[config.mk]
export PLATFORM = ihp-sg13g2
export DESIGN_NAME = period_div_ctrl
export DESIGN_NICKNAME = d
export VERILOG_FILES = /design/src/rtl/hwag_pkg.sv /design/src/rtl/integer_div.sv /design/src/rtl/period_div_ctrl.sv
export SDC_FILE = /design/constraint.sdc
export NUM_CORES = 1
export LEC_CHECK = 0
export BUFFER_PORTS_ARGS = -buffer_cell sg13g2_buf_2
export CORE_MARGIN = 18
export CORE_UTILIZATION = 38
export CTS_BUF_LIST = sg13g2_buf_16
export CTS_CLUSTER_SIZE = 5
export DETAILED_ROUTE_END_ITERATION = 7
export GPL_ROUTABILITY_DRIVEN = 1
export REMOVE_ABC_BUFFERS = 1
export SLEW_MARGIN = 20
export SYNTH_ARGS = -nofsm -noshare
export SYNTH_HDL_FRONTEND = slang
export SYNTH_SLANG_ARGS = --single-unit
[constraint.sdc]
create_clock -name clk -period 13.5 [get_ports clk]
set_input_delay 2.025 -clock clk [delete_from_list [all_inputs] [get_ports clk]]
set_output_delay 2.025 -clock clk [all_outputs]
set_load 0.02 [all_outputs]
[src/rtl/hwag_pkg.sv]
// Shared constants for the angle-generator blocks: default datapath width and
// the period divider controller state encoding.
package hwag_pkg;

  localparam int unsigned DefWidth = 24;

  typedef logic [1:0] state_t;

  localparam state_t StIdle = 2'd0;
  localparam state_t StLoad = 2'd1;
  localparam state_t StRun  = 2'd2;
  localparam state_t StDone = 2'd3;

endpackage

[src/rtl/integer_div.sv]
// Restoring unsigned divider, one quotient bit per clock. A low start reloads the
// operands; a high start iterates until rdy and then holds the result.
module integer_div #(
  parameter int unsigned WIDTH = 24
) (
  input  logic             clk,
  input  logic             rst,
  input  logic             start,
  input  logic [WIDTH-1:0] dividend,
  input  logic [WIDTH-1:0] divider,
  output logic [WIDTH-1:0] quotient,
  output logic [WIDTH-1:0] remainder,
  output logic             rdy
);

  localparam int unsigned CntW = $clog2(WIDTH + 1);

  logic [WIDTH-1:0] quo_q;
  logic [WIDTH-1:0] rem_q;
  logic [CntW-1:0]  cnt_q;
  logic [WIDTH:0]   trial;
  logic [WIDTH-1:0] diff;
  logic             fits;

  // Partial remainder is always below divider, so the subtraction fits in WIDTH bits.
  always_comb begin
    trial = {rem_q, quo_q[WIDTH-1]};
    fits  = (trial >= {1'b0, divider});
    diff  = trial[WIDTH-1:0] - divider;
    rdy   = (cnt_q == CntW'(WIDTH));
  end

  always_ff @(posedge clk or posedge rst) begin
    if (rst) begin
      quo_q <= '0;
      rem_q <= '0;
      cnt_q <= '0;
    end else if (!start) begin
      quo_q <= dividend;
      rem_q <= '0;
      cnt_q <= '0;
    end else if (!rdy) begin
      rem_q <= fits ? diff : trial[WIDTH-1:0];
      quo_q <= {quo_q[WIDTH-2:0], fits};
      cnt_q <= cnt_q + 1'b1;
    end
  end

  assign quotient  = quo_q;
  assign remainder = rem_q;

endmodule

[src/rtl/period_div_ctrl.sv]
// Converts a captured tooth period into a per-step period by dividing by the
// step count, with a one-deep pending sample buffer and a sticky overrun flag.
module period_div_ctrl
  import hwag_pkg::*;
#(
  parameter int unsigned WIDTH = DefWidth
) (
  input  logic             clk,
  input  logic             rst,
  input  logic             cap,
  input  logic [WIDTH-1:0] period,
  input  logic [WIDTH-1:0] steps,
  input  logic             ovf_clr,
  output logic             busy,
  output logic [WIDTH-1:0] step_period,
  output logic [WIDTH-1:0] step_rem,
  output logic             valid,
  output logic             div0,
  output logic             ovf
);

  state_t           state_q, state_d;
  logic [WIDTH-1:0] op_period_q, op_period_d, op_steps_q, op_steps_d;
  logic [WIDTH-1:0] pend_period_q, pend_period_d, pend_steps_q, pend_steps_d;
  logic             pend_valid_q, pend_valid_d;
  logic [WIDTH-1:0] step_period_q, step_period_d, step_rem_q, step_rem_d;
  logic             valid_q, valid_d, div0_q, div0_d, ovf_q, ovf_d;
  logic             overrun, have, start, rdy;
  logic [WIDTH-1:0] cand_period, cand_steps, quotient, remainder;

  assign start = (state_q == StRun);

  always_comb begin
    state_d       = state_q;
    op_period_d   = op_period_q;
    op_steps_d    = op_steps_q;
    pend_period_d = pend_period_q;
    pend_steps_d  = pend_steps_q;
    pend_valid_d  = pend_valid_q;
    step_period_d = step_period_q;
    step_rem_d    = step_rem_q;
    valid_d       = 1'b0;
    div0_d        = 1'b0;
    overrun       = 1'b0;
    have          = 1'b0;
    cand_period   = period;
    cand_steps    = steps;

    unique case (state_q)
      StIdle: begin
        if (pend_valid_q) begin
          have         = 1'b1;
          cand_period  = pend_period_q;
          cand_steps   = pend_steps_q;
          pend_valid_d = cap;
          if (cap) begin
            pend_period_d = period;
            pend_steps_d  = steps;
          end
        end else begin
          have = cap;
        end
        if (have) begin
          if (cand_steps != '0) begin
            op_period_d = cand_period;
            op_steps_d  = cand_steps;
            state_d     = StLoad;
          end else begin
            div0_d = 1'b1;
          end
        end
      end
      StLoad, StRun: begin
        if (state_q == StLoad) begin
          state_d = StRun;
        end else if (rdy) begin
          state_d       = StDone;
          step_period_d = quotient;
          step_rem_d    = remainder;
          valid_d       = 1'b1;
        end
        if (cap) begin
          overrun       = pend_valid_q;
          pend_period_d = period;
          pend_steps_d  = steps;
          pend_valid_d  = 1'b1;
        end
      end
      StDone: begin
        // A cap landing here counts as pending; it only overruns a full buffer.
        have    = cap | pend_valid_q;
        overrun = cap & pend_valid_q;
        if (!cap) begin
          cand_period = pend_period_q;
          cand_steps  = pend_steps_q;
        end
        state_d = StIdle;
        if (have && cand_steps != '0) begin
          op_period_d  = cand_period;
          op_steps_d   = cand_steps;
          pend_valid_d = 1'b0;
          state_d      = StLoad;
        end else if (have) begin
          pend_period_d = cand_period;
          pend_steps_d  = cand_steps;
          pend_valid_d  = 1'b1;
        end
      end
      default: state_d = StIdle;
    endcase

    ovf_d = ovf_q;
    if (overrun) begin
      ovf_d = 1'b1;
    end else if (ovf_clr) begin
      ovf_d = 1'b0;
    end
  end

  always_ff @(posedge clk or posedge rst) begin
    if (rst) begin
      state_q       <= StIdle;
      op_period_q   <= '0;
      op_steps_q    <= '0;
      pend_period_q <= '0;
      pend_steps_q  <= '0;
      pend_valid_q  <= 1'b0;
      step_period_q <= '0;
      step_rem_q    <= '0;
      valid_q       <= 1'b0;
      div0_q        <= 1'b0;
      ovf_q         <= 1'b0;
    end else begin
      state_q       <= state_d;
      op_period_q   <= op_period_d;
      op_steps_q    <= op_steps_d;
      pend_period_q <= pend_period_d;
      pend_steps_q  <= pend_steps_d;
      pend_valid_q  <= pend_valid_d;
      step_period_q <= step_period_d;
      step_rem_q    <= step_rem_d;
      valid_q       <= valid_d;
      div0_q        <= div0_d;
      ovf_q         <= ovf_d;
    end
  end

  integer_div #(
    .WIDTH(WIDTH)
  ) u_div (
    .clk      (clk),
    .rst      (rst),
    .start    (start),
    .dividend (op_period_q),
    .divider  (op_steps_q),
    .quotient (quotient),
    .remainder(remainder),
    .rdy      (rdy)
  );

  assign busy        = (state_q != StIdle);
  assign step_period = step_period_q;
  assign step_rem    = step_rem_q;
  assign valid       = valid_q;
  assign div0        = div0_q;
  assign ovf         = ovf_q;

endmodule

# Word level (Yosys, flattened, before mapping)

Cells that the tools add are included.

Output and inout bits: 52
Logic and storage cells: 99
Bits in read-only memories: 0
Bits in latches: 0
Bits in writable memories: 0
Input port bits: 52
Memories kept: 0
Bits in registers: 203

Mux-type cells: 52
Div/mod/pow operators: 0
Equal/unequal tests: 14
$add $sub $neg: 2
Shift-type cells: 0
$mul: 0
Order comparisons: 1
Bitwise operators: 3
Reduce and logical (&&, ||, !) cells: 13

Operators by type and width:

| kind                                                   | count |
|---|---|
| 2-to-1 mux 24 bit                                      | 23 |
| case mux 24 bit (3 select lines)                       | 2 |
| case mux 24 bit (2 select lines)                       | 2 |
| nonzero test 24 bit                                    | 2 |
| greater-or-equal comparator 25 x 24 -> 1 bit           | 1 |
| subtractor 24 bit                                      | 1 |
| 2-to-1 mux 1 bit                                       | 16 |
| inequality test 2 bit (second input constant)          | 8 |
| 2-to-1 mux 5 bit                                       | 2 |
| AND reduction 3 bit                                    | 3 |
| 2-to-1 mux 2 bit                                       | 4 |
| case mux 2 bit (3 select lines)                        | 1 |
| nonzero test 2 bit                                     | 3 |
| adder 5 x 1 -> 5 bit (second input constant)           | 1 |
| == test 5 bit (second input constant)                  | 1 |
| == test 2 bit (second input constant)                  | 2 |
| AND reduction 4 bit                                    | 1 |
| inequality test 3 x 2 -> 1 bit (second input constant) | 1 |
| inequality test 3 bit (second input constant)          | 1 |
| case mux 1 bit (3 select lines)                        | 1 |
| == test 2 x 1 -> 1 bit (second input constant)         | 1 |
| zero test 2 bit                                        | 1 |
| case mux 1 bit (2 select lines)                        | 1 |
| AND reduction 2 bit                                    | 1 |
| 5 further kinds                                        | 5 |

# Logic depth before layout (Yosys ltp)

Gate-level depths: netlist (run 1).

Word-level depth: 6
Gate-level depth with buffers: 14
Depth with buffers taken out: 10

# Cells and area by module

From an unflattened synthesis (run 1), not the netlist that was laid out.

Cells, all modules: 968
Area total of the unflattened synthesis: 19223.2 µm²

Modules (own cells, without submodules):

| module          | instances | seq. area each (µm²) | cells each | area each (µm²) |
|---|---|---|---|---|
| period_div_ctrl | 1         | 7348.3               | 419        | 11873.4 |
| integer_div     | 1         | 2596.4               | 549        | 7349.8 |

# Worst setup path before layout (run 1)

No wires, ideal clock.

Path kind: input to register
Start: input steps[4]
End: register pend_steps_q[1]
Stages on the path: 10
Setup time: 0.118 ns
Arrival: 3.348 ns
Slack: 10.034 ns
Cells stage by stage: nor4_1 and4_1 nand3_1 mux2_1 nor2b_1 or2_1 buf_1 buf_1 buf_1 mux2_1

Cells in the longest elaborated chain, start to end: 6

RTL lines:

| what                            | RTL line               | text |
|---|---|---|
| from (decl)                     | period_div_ctrl.sv:12  | `input logic [WIDTH-1:0] steps,` |
| 2-to-1 mux 24 bit               | n/a                    |  |
| 2-to-1 mux 24 bit               | period_div_ctrl.sv:49  | `unique case (state_q)` |
| nonzero test 24 bit             | period_div_ctrl.sv:98  | `if (have && cand_steps != '0) begin` |
| logical AND 1 bit               | period_div_ctrl.sv:98  |  |
| inequality test 2 bit (no line) | n/a                    |  |
| AND reduction 3 bit (no line)   | n/a                    |  |
| to (signal assigned)            | period_div_ctrl.sv:138 | `pend_steps_q <= pend_steps_d;` |
| to (decl)                       | period_div_ctrl.sv:24  | `logic [WIDTH-1:0] pend_period_q, pend_period_d, pend_steps_q, pend_steps_d;` |

No other way between the ends. The select of a mux whose other input is x is not followed.
A chain may end at the register's enable or synchronous reset.

# Final worst setup path (run 1)

Start: input steps[22]
End: register op_period_q[20]

Cells in the longest elaborated chain, start to end: 6

RTL lines:

| what                            | RTL line               | text |
|---|---|---|
| 2-to-1 mux 24 bit               | n/a                    |  |
| 2-to-1 mux 24 bit               | period_div_ctrl.sv:49  |  |
| nonzero test 24 bit             | period_div_ctrl.sv:98  |  |
| logical AND 1 bit               | period_div_ctrl.sv:98  |  |
| inequality test 2 bit (no line) | n/a                    |  |
| AND reduction 4 bit (no line) * | n/a                    |  |
| to (signal assigned)            | period_div_ctrl.sv:135 | `op_period_q <= op_period_d;` |
| to (decl)                       | period_div_ctrl.sv:23  | `logic [WIDTH-1:0] op_period_q, op_period_d, op_steps_q, op_steps_d;` |

Mark *: on every way between the ends. The rest lies on a longest branch, timed or not. The select of a mux whose other input is x is not followed.

==> out/metrics.yaml, run 1 <==
outcome:
  status: "finished, final reports clean"
sta:
  timing.fmax_mhz: 248
  setup_ws_ns: 9.47
  setup_viol: 0
  fin_crit_ns: 4.03
  hold_violations: 0
  worst_pin_slew_ns: 0.406
  drv_fanout: 0
  rsz0062_at_grt: "no"
  hold_ws_ns: 0.278
  setup_tns_ns: 0
  finalMaxSlewViolations: 0
  max_slew_margin_pct: 83.8
  finalCritPeriodShare_pct: 29.9
  fin_skew_ns: 0.00802
pwr:
  p_leak_nw: 1800
  power-per-cell-area_mw_per_mm2: 113
  peakVddDrop_mv: 2.31
final_layout:
  syn_to_final_growth_pct: 18.6
  finalNonFillerCells: 1265
  fin_nets: 1311
  post-route-util_pct: 45.9
  diodes: 0
  post_route_cells_drive_above_1_share_pct: 13.6
route:
  drt_iter0_markers: 429
  drcViolationCount: 0
  ant_nets: 0
  dr.pass1.iters: 4
  drt-total-wl_um: 36900
  vias_per_cell: 6.36
  wl_per_cell_um: 29.2
  dr_total_vias: 8040
global_route:
  grt_usage_pct: 7.25
  first_global_vias: 8299
  antenna_found_initial: 0
  grt_start_max_net_pins: 9
  overflow: 0
  grt_pass1_wl_um: 56800
critical_path:
  required_ns: 13.63
  crit_type: "input port to flip-flop"
  setup.worst_path.start_class: "input port"
  crit_arrival_ns: 4.16
  critPathMaxFanout: 8
  end_kind: "flip-flop"
logic_synthesis:
  ys_ff_latch: 203
  synth.top_cell.area_share_pct: 52.9
  ys_warn_count: 1
  synth_area_leaders: "dfrbpq_1 53%, mux2_1 8.7%, o21ai_1 5.7%, a21oi_1 5.0%, nand2_1 4.4%"
  postSynthCellCount: 1080
  synth_cell_types: 33
  synth_top_area_cell: "dfrbpq_1"
  syn_avg_cell_area_um2: 17.4
  syn_area_mm2: 0.0188
  synth_ff_type: "dfrbpq_1"
  synth_seq_area_share_pct: 52.9
cts:
  cts_made_buffers: 50
  cts_hold_buf: 0
  cts_sinks: 203
  post_cts_resized: 0
  cts_buffer_depth: 3
  postCtsSetupBuffers: 0
  path_clk_slew_ns: 0.02
  clock_latency_ns: 0.26
  htree_levels: 3
  root_buffer: "buf_16"
  cts_tree: "built"
die:
  io_pins: 104
  fp.dieH_um: 258
  core_mm2: 0.0486
  taps: 0
  dieWidth_um: 258
  fp-row-count: 58
  start_util_pct: 38.7
  die_area_mm2: 0.0668
worst_hold_path:
  worstHoldPathType: "flip-flop to flip-flop"
placement:
  dp_hpwl_um: 28400
  place.gp.congestion: 0.493
  place_inst: 1207
  pre_cts_slack_ns: 9.14
  io_buffers: 103
run:
  cap_violations: 0
==> metal layers <==
metal / routed length (µm) / GRT usage, % / vias up / share of wire [%]
Metal5: 0 / 0 / - / 0
Metal2: 19300 / 18.0 / 3700 / 52
Metal4: 1150 / 0 / 0 / 3.1
Metal1: - / - / 4231 / -
Metal3: 16400 / 11.6 / 109 / 45
==> critical path, stage by stage <==
cell     delay [ns]
buf_2          0.07
nor4_1         0.33
and4_1         0.24
nand3_1        0.12
mux2_1         0.17
nor2b_1        0.10
a21oi_1        0.08
or2_1          0.15
buf_1          0.18
buf_1          0.18
buf_1          0.19
buf_1          0.19
nand2_1        0.10
o21ai_1        0.04
==> cell type report <==
type / count / area, µm²
Clock buffer: 57 / 2590
Clock inverter: 1 / 7.26
Fill cell: 2823 / 26300
Inverter: 38 / 207
Multi-Input combinational cell: 754 / 7840
Sequential cell: 203 / 9940
Timing Repair Buffer: 212 / 1730
==> flip-flops by register name, summed over array words and instances (netlist names) <==
name and count:
pend_period_q 24, step_rem 24, ovf 1, op_period_q 24
valid 1, pend_steps_q 24, step_period 24, state_q 2
op_steps_q 24, pend_valid_q 1, u_div.cnt_q 5, u_div.quotient 24
u_div.remainder 24, div0 1
==> cells in the final DEF, fill, tap and decap left out, types with 3 or more instances in the layout <==
| cell type | instances |
|---|---|
| dfrbpq_1 | 203 |
| o21ai_1 | 119 |
| nand2_1 | 113 |
| buf_1 | 109 |
| a21oi_1 | 103 |
| buf_2 | 103 |
| mux2_1 | 90 |
| nor2b_1 | 61 |
| buf_16 | 57 |
| nand3_1 | 41 |
| inv_1 | 38 |
| nor2_1 | 35 |
| and2_1 | 30 |
| nand2b_1 | 27 |
| xnor2_1 | 25 |
| nor4_1 | 15 |
| nand4_1 | 14 |
| xor2_1 | 14 |
| nor3_1 | 12 |
| a21o_1 | 11 |
| a22oi_1 | 7 |
| a221oi_1 | 6 |
| or4_1 | 5 |
| nor2_2 | 5 |
| or2_1 | 4 |
| nand3b_1 | 4 |
| and3_1 | 3 |
| a21oi_2 | 3 |
==> worst paths after layout <==
kind                            cells past startpoint                       endpoint                         from  slack, ns
worst max-delay path                               14    op_period_q[20]$_DFFE_PP0P_                    steps[22]       9.47
worst min-delay path                                2     op_steps_q[16]$_DFFE_PP0P_   op_steps_q[16]$_DFFE_PP0P_       0.28
worst max register to register                     13    op_period_q[20]$_DFFE_PP0P_  pend_steps_q[8]$_DFFE_PP0P_      10.95
worst min register to register                      2     op_steps_q[16]$_DFFE_PP0P_   op_steps_q[16]$_DFFE_PP0P_       0.28
max in group asynchronous                           9  pend_period_q[10]$_DFFE_PP0P_                          rst       9.90
min in group asynchronous                           2     step_period[0]$_DFFE_PP0P_                          rst       2.03
==> cell usage after synthesis, types with 12 or more instances <==
library cell,instances
a21oi_1,103
and2_1,30
buf_1,66
dfrbpq_1,203
inv_1,38
mux2_1,90
nand2_1,113
nand2b_1,27
nand3_1,41
nand4_1,14
nor2_1,35
nor2b_1,61
nor3_1,12
nor4_1,15
o21ai_1,119
xnor2_1,25
xor2_1,14
==> metrics by stage <==
step | instance area (µm²) | power, W
5_1_grt | 22300 | 0.00263
3_5_place_dp | 19700 | 0.00168
2_1_floorplan | 18000 | 0.00155
3_3_place_gp | 19700 | 0.00166
6_report | 22300 | 0.00252
4_1_cts | 22300 | 0.00253
==> report_power, final <==
part | switching (W) | total, W | internal (W)
clock network | 0.000230 | 0.000843 | 0.000612
logic | 0.000284 | 0.000510 | 0.000226
registers | 0.0000925 | 0.00117 | 0.00107
==> logic make-up (layout without fill, tap and decap cells) <==
group                     count (synthesis)  in the layout  share of synthesized area [%]
and+or+nand+nor                         376            376                           17.5
buffers and inverters                   123            308                           5.42
AOI/OAI and AO/OA                       249            249                           12.5
muxes                                    90             90                           8.68
xor gates and xnor gates                 39             39                           3.01
DFF                                     203            203                           52.9
No activity file was read; power rests on OpenSTA's default activity.
==> run 2: changes to the inputs <==
==> constraint.sdc (replaced) <==
create_clock -name clk -period 3.65 [get_ports clk]
set_input_delay 0.5475 -clock clk [delete_from_list [all_inputs] [get_ports clk]]
set_output_delay 0.5475 -clock clk [all_outputs]
set_load 0.02 [all_outputs]
==> run 2 against run 1 <==
  * Register-to-register slack got worse by 9.7 ns
  * Flip-flop and latch count unchanged
  * Critical path depth decreased by 3
  * Count of clock-buffer cells in the layout unchanged
  * Core utilization increased by 0.060 points
  * Cell count increased by 0.32%
  * Clock skew decreased by 0.00054 ns
  * Critical path type is now flip-flop to flip-flop
  * Critical endpoint is now u_div.remainder[5]$_DFFE_PP0P_
  * Largest power group unchanged
==> out/metrics.yaml, run 2 (synthesis results as in run 1) <==
pwr:
  power-per-cell-area_mw_per_mm2: 416  # was 113 mW/mm²
  netSwitchingPower_w: 0.00223  # was 0.000606 W
  p_leak_nw: 1810  # was 1800 nW
  p_seq_share_pct: 46.4  # was 46.3%
  internal-power_w: 0.00708  # was 0.00191 W
  clockPowerShare_pct: 33.4  # was 33.5%
  swShare_pct: 23.9  # was 24.1%
  peakVddDrop_mv: 4.39  # was 2.31 mV
  power_frac_comb_pct: 20.2  # about the same
cts:
  clock_latency_ns: 0.26  # about the same
  cts_buffer_depth: 3  # unchanged
  htree_levels: 3  # unchanged
  postCtsSetupBuffers: 0  # unchanged
  root_buffer: "buf_16"  # unchanged
  path_clk_slew_ns: 0.02  # about the same
  post_cts_resized: 0  # unchanged
  cts_tree: "built"  # unchanged
  cts_made_buffers: 50  # unchanged
  cts_hold_buf: 0  # unchanged
  cts_sinks: 203  # unchanged
placement:
  dp_hpwl_um: 28500  # was 28,400 µm
  place_inst: 1211  # was 1,207
  place.gp.congestion: 0.492  # was 0.493
  io_buffers: 103  # unchanged
sta:
  hold_violations: 0  # unchanged
  setup_tns_ns: 0  # unchanged
  drv_fanout: 0  # unchanged
  finalCritPeriodShare_pct: 66.3
  rsz0062_at_grt: "no"  # unchanged
  fin_crit_ns: 2.42
  finalMaxSlewViolations: 0  # unchanged
  setup_viol: 0  # unchanged
  hold_ws_ns: 0.277  # was 0.278 ns
  fin_skew_ns: 0.00748  # was 0.00802 ns
  timing.fmax_mhz: 413
  max_slew_margin_pct: 82.1  # was 83.8%
  worst_pin_slew_ns: 0.449  # was 0.406 ns
die:
  io_pins: 104  # unchanged
  start_util_pct: 38.7  # unchanged
  fp.dieH_um: 258  # unchanged
  core_mm2: 0.0486  # unchanged
  fp-row-count: 58  # unchanged
  die_area_mm2: 0.0668  # unchanged
  dieWidth_um: 258  # unchanged
  taps: 0  # unchanged
final_layout:
  post-route-util_pct: 46.0  # was 45.9%
  final_cell_mix: "203 x dfrbpq_1, 119 x o21ai_1, 113 x nand2_1, 113 x buf_1"  # was 203 x dfrbpq_1, 119 x o21ai_1, 113 x nand2_1
  final_common_cell: "dfrbpq_1"  # unchanged
  post_route_cells_drive_above_1_share_pct: 13.6  # about the same
  syn_to_final_growth_pct: 18.8  # was 18.6%
  finalNonFillerCells: 1269  # was 1,265
  fin_nets: 1315  # was 1,311
  diodes: 0  # unchanged
critical_path:
  crit_arrival_ns: 2.54  # was 4.16 ns
  crit_type: "flip-flop to flip-flop"  # was input port to flip-flop
  critPathMaxFanout: 8  # unchanged
  required_ns: 3.77  # was 13.63 ns
  end_kind: "flip-flop"  # unchanged
  setup.worst_path.start_class: "flip-flop"  # was input port
global_route:
  grt_pass1_wl_um: 56600  # was 56,800 µm
  first_global_vias: 8315  # was 8,299
  grt_usage_pct: 7.22  # was 7.25%
  metal4_usage_pct: 0.149  # was 0%
  antenna_found_initial: 0  # unchanged
  grt_start_max_net_pins: 9  # unchanged
  overflow: 0  # unchanged
  top_usage_layer: "Metal2"  # unchanged
  use_metal2_pct: 17.7  # was 18.0%
  grtUsagemetal3_pct: 11.7  # was 11.6%
route:
  vias_per_cell: 6.41  # was 6.36
  wl_metal3_um: 16400  # about the same
  ant_nets: 0  # unchanged
  drt_iter0_markers: 460  # was 429
  dr.pass1.iters: 5  # was 4
  metal2_length_um: 19400  # was 19,300 µm
  dr_wl_metal4_um: 978  # was 1150 µm
  drt-total-wl_um: 36800  # was 36,900 µm
  drcViolationCount: 0  # unchanged
  dr_total_vias: 8135  # was 8,040
  wl_per_cell_um: 29.0  # was 29.2 µm
outcome:
  status: "finished, final reports clean"  # unchanged
run:
  cap_violations: 0  # unchanged
worst_hold_path:
  worstHoldPathType: "flip-flop to flip-flop"  # unchanged
==> run 2: final timing paths <==
path	startpoint	to	slack, ns	cells past startpoint
min	op_period_q[8]$_DFFE_PP0P_	u_div.quotient[8]$_DFFE_PP0P_	0.28	2
max reg2reg	op_steps_q[19]$_DFFE_PP0P_	u_div.remainder[5]$_DFFE_PP0P_	1.23	11
min reg2reg	op_period_q[8]$_DFFE_PP0P_	u_div.quotient[8]$_DFFE_PP0P_	0.28	2
max	op_steps_q[19]$_DFFE_PP0P_	u_div.remainder[5]$_DFFE_PP0P_	1.23	11
max in group asynchronous	rst	pend_period_q[11]$_DFFE_PP0P_	2.01	6
min in group asynchronous	rst	state_q[1]$_DFFE_PP0P_	0.67	2
==> run 2: per-stage QoR <==
stage	power [W]	cell area, µm²	setup WS [ns]
5_1_grt	0.00970	22300	0.999
2_1_floorplan	0.00572	18000	-0.546
4_1_cts	0.00933	22300	1.17
3_3_place_gp	0.00616	19700	1.10
6_report	0.00930	22300	1.23
3_5_place_dp	0.00621	19700	1.02
==> run 2: power by group through the flow <==
stage	Combinational [W]	Clock [W]	Sequential, W
floorplan	0.00148	0	0.00425
global placement	0.00184	0	0.00432
detailed placement	0.00187	0	0.00434
CTS	0.00188	0.00313	0.00432
global route	0.00209	0.00323	0.00438
finish	0.00188	0.00311	0.00432
==> run 2: critical path: stages (launching register included) <==
cell      delay [ns]
dfrbpq_1        0.28
nand2b_1        0.22
a21oi_1         0.14
nand3b_1        0.16
a22oi_1         0.12
nand4_1         0.35
nand4_1         0.24
and2_1          0.25
buf_1           0.25
nor2_2          0.08
xnor2_1         0.10
a21oi_1         0.10
==> run 2: layer usage <==
metal   up-vias  share of wire [%]
Metal2     3751                 53
Metal1     4239                  -
Metal5        -             0.0082
Metal4        2                2.7
Metal3      143                 45
==> run 2: cell type report <==
cell class	count	area (µm²)
flip-flops and latches	203	9940
multi-input cells	754	7840
inverters	38	207
fillers	2790	26300
clock inverters	1	7.26
clock buffers	57	2590
repair buffers	216	1750
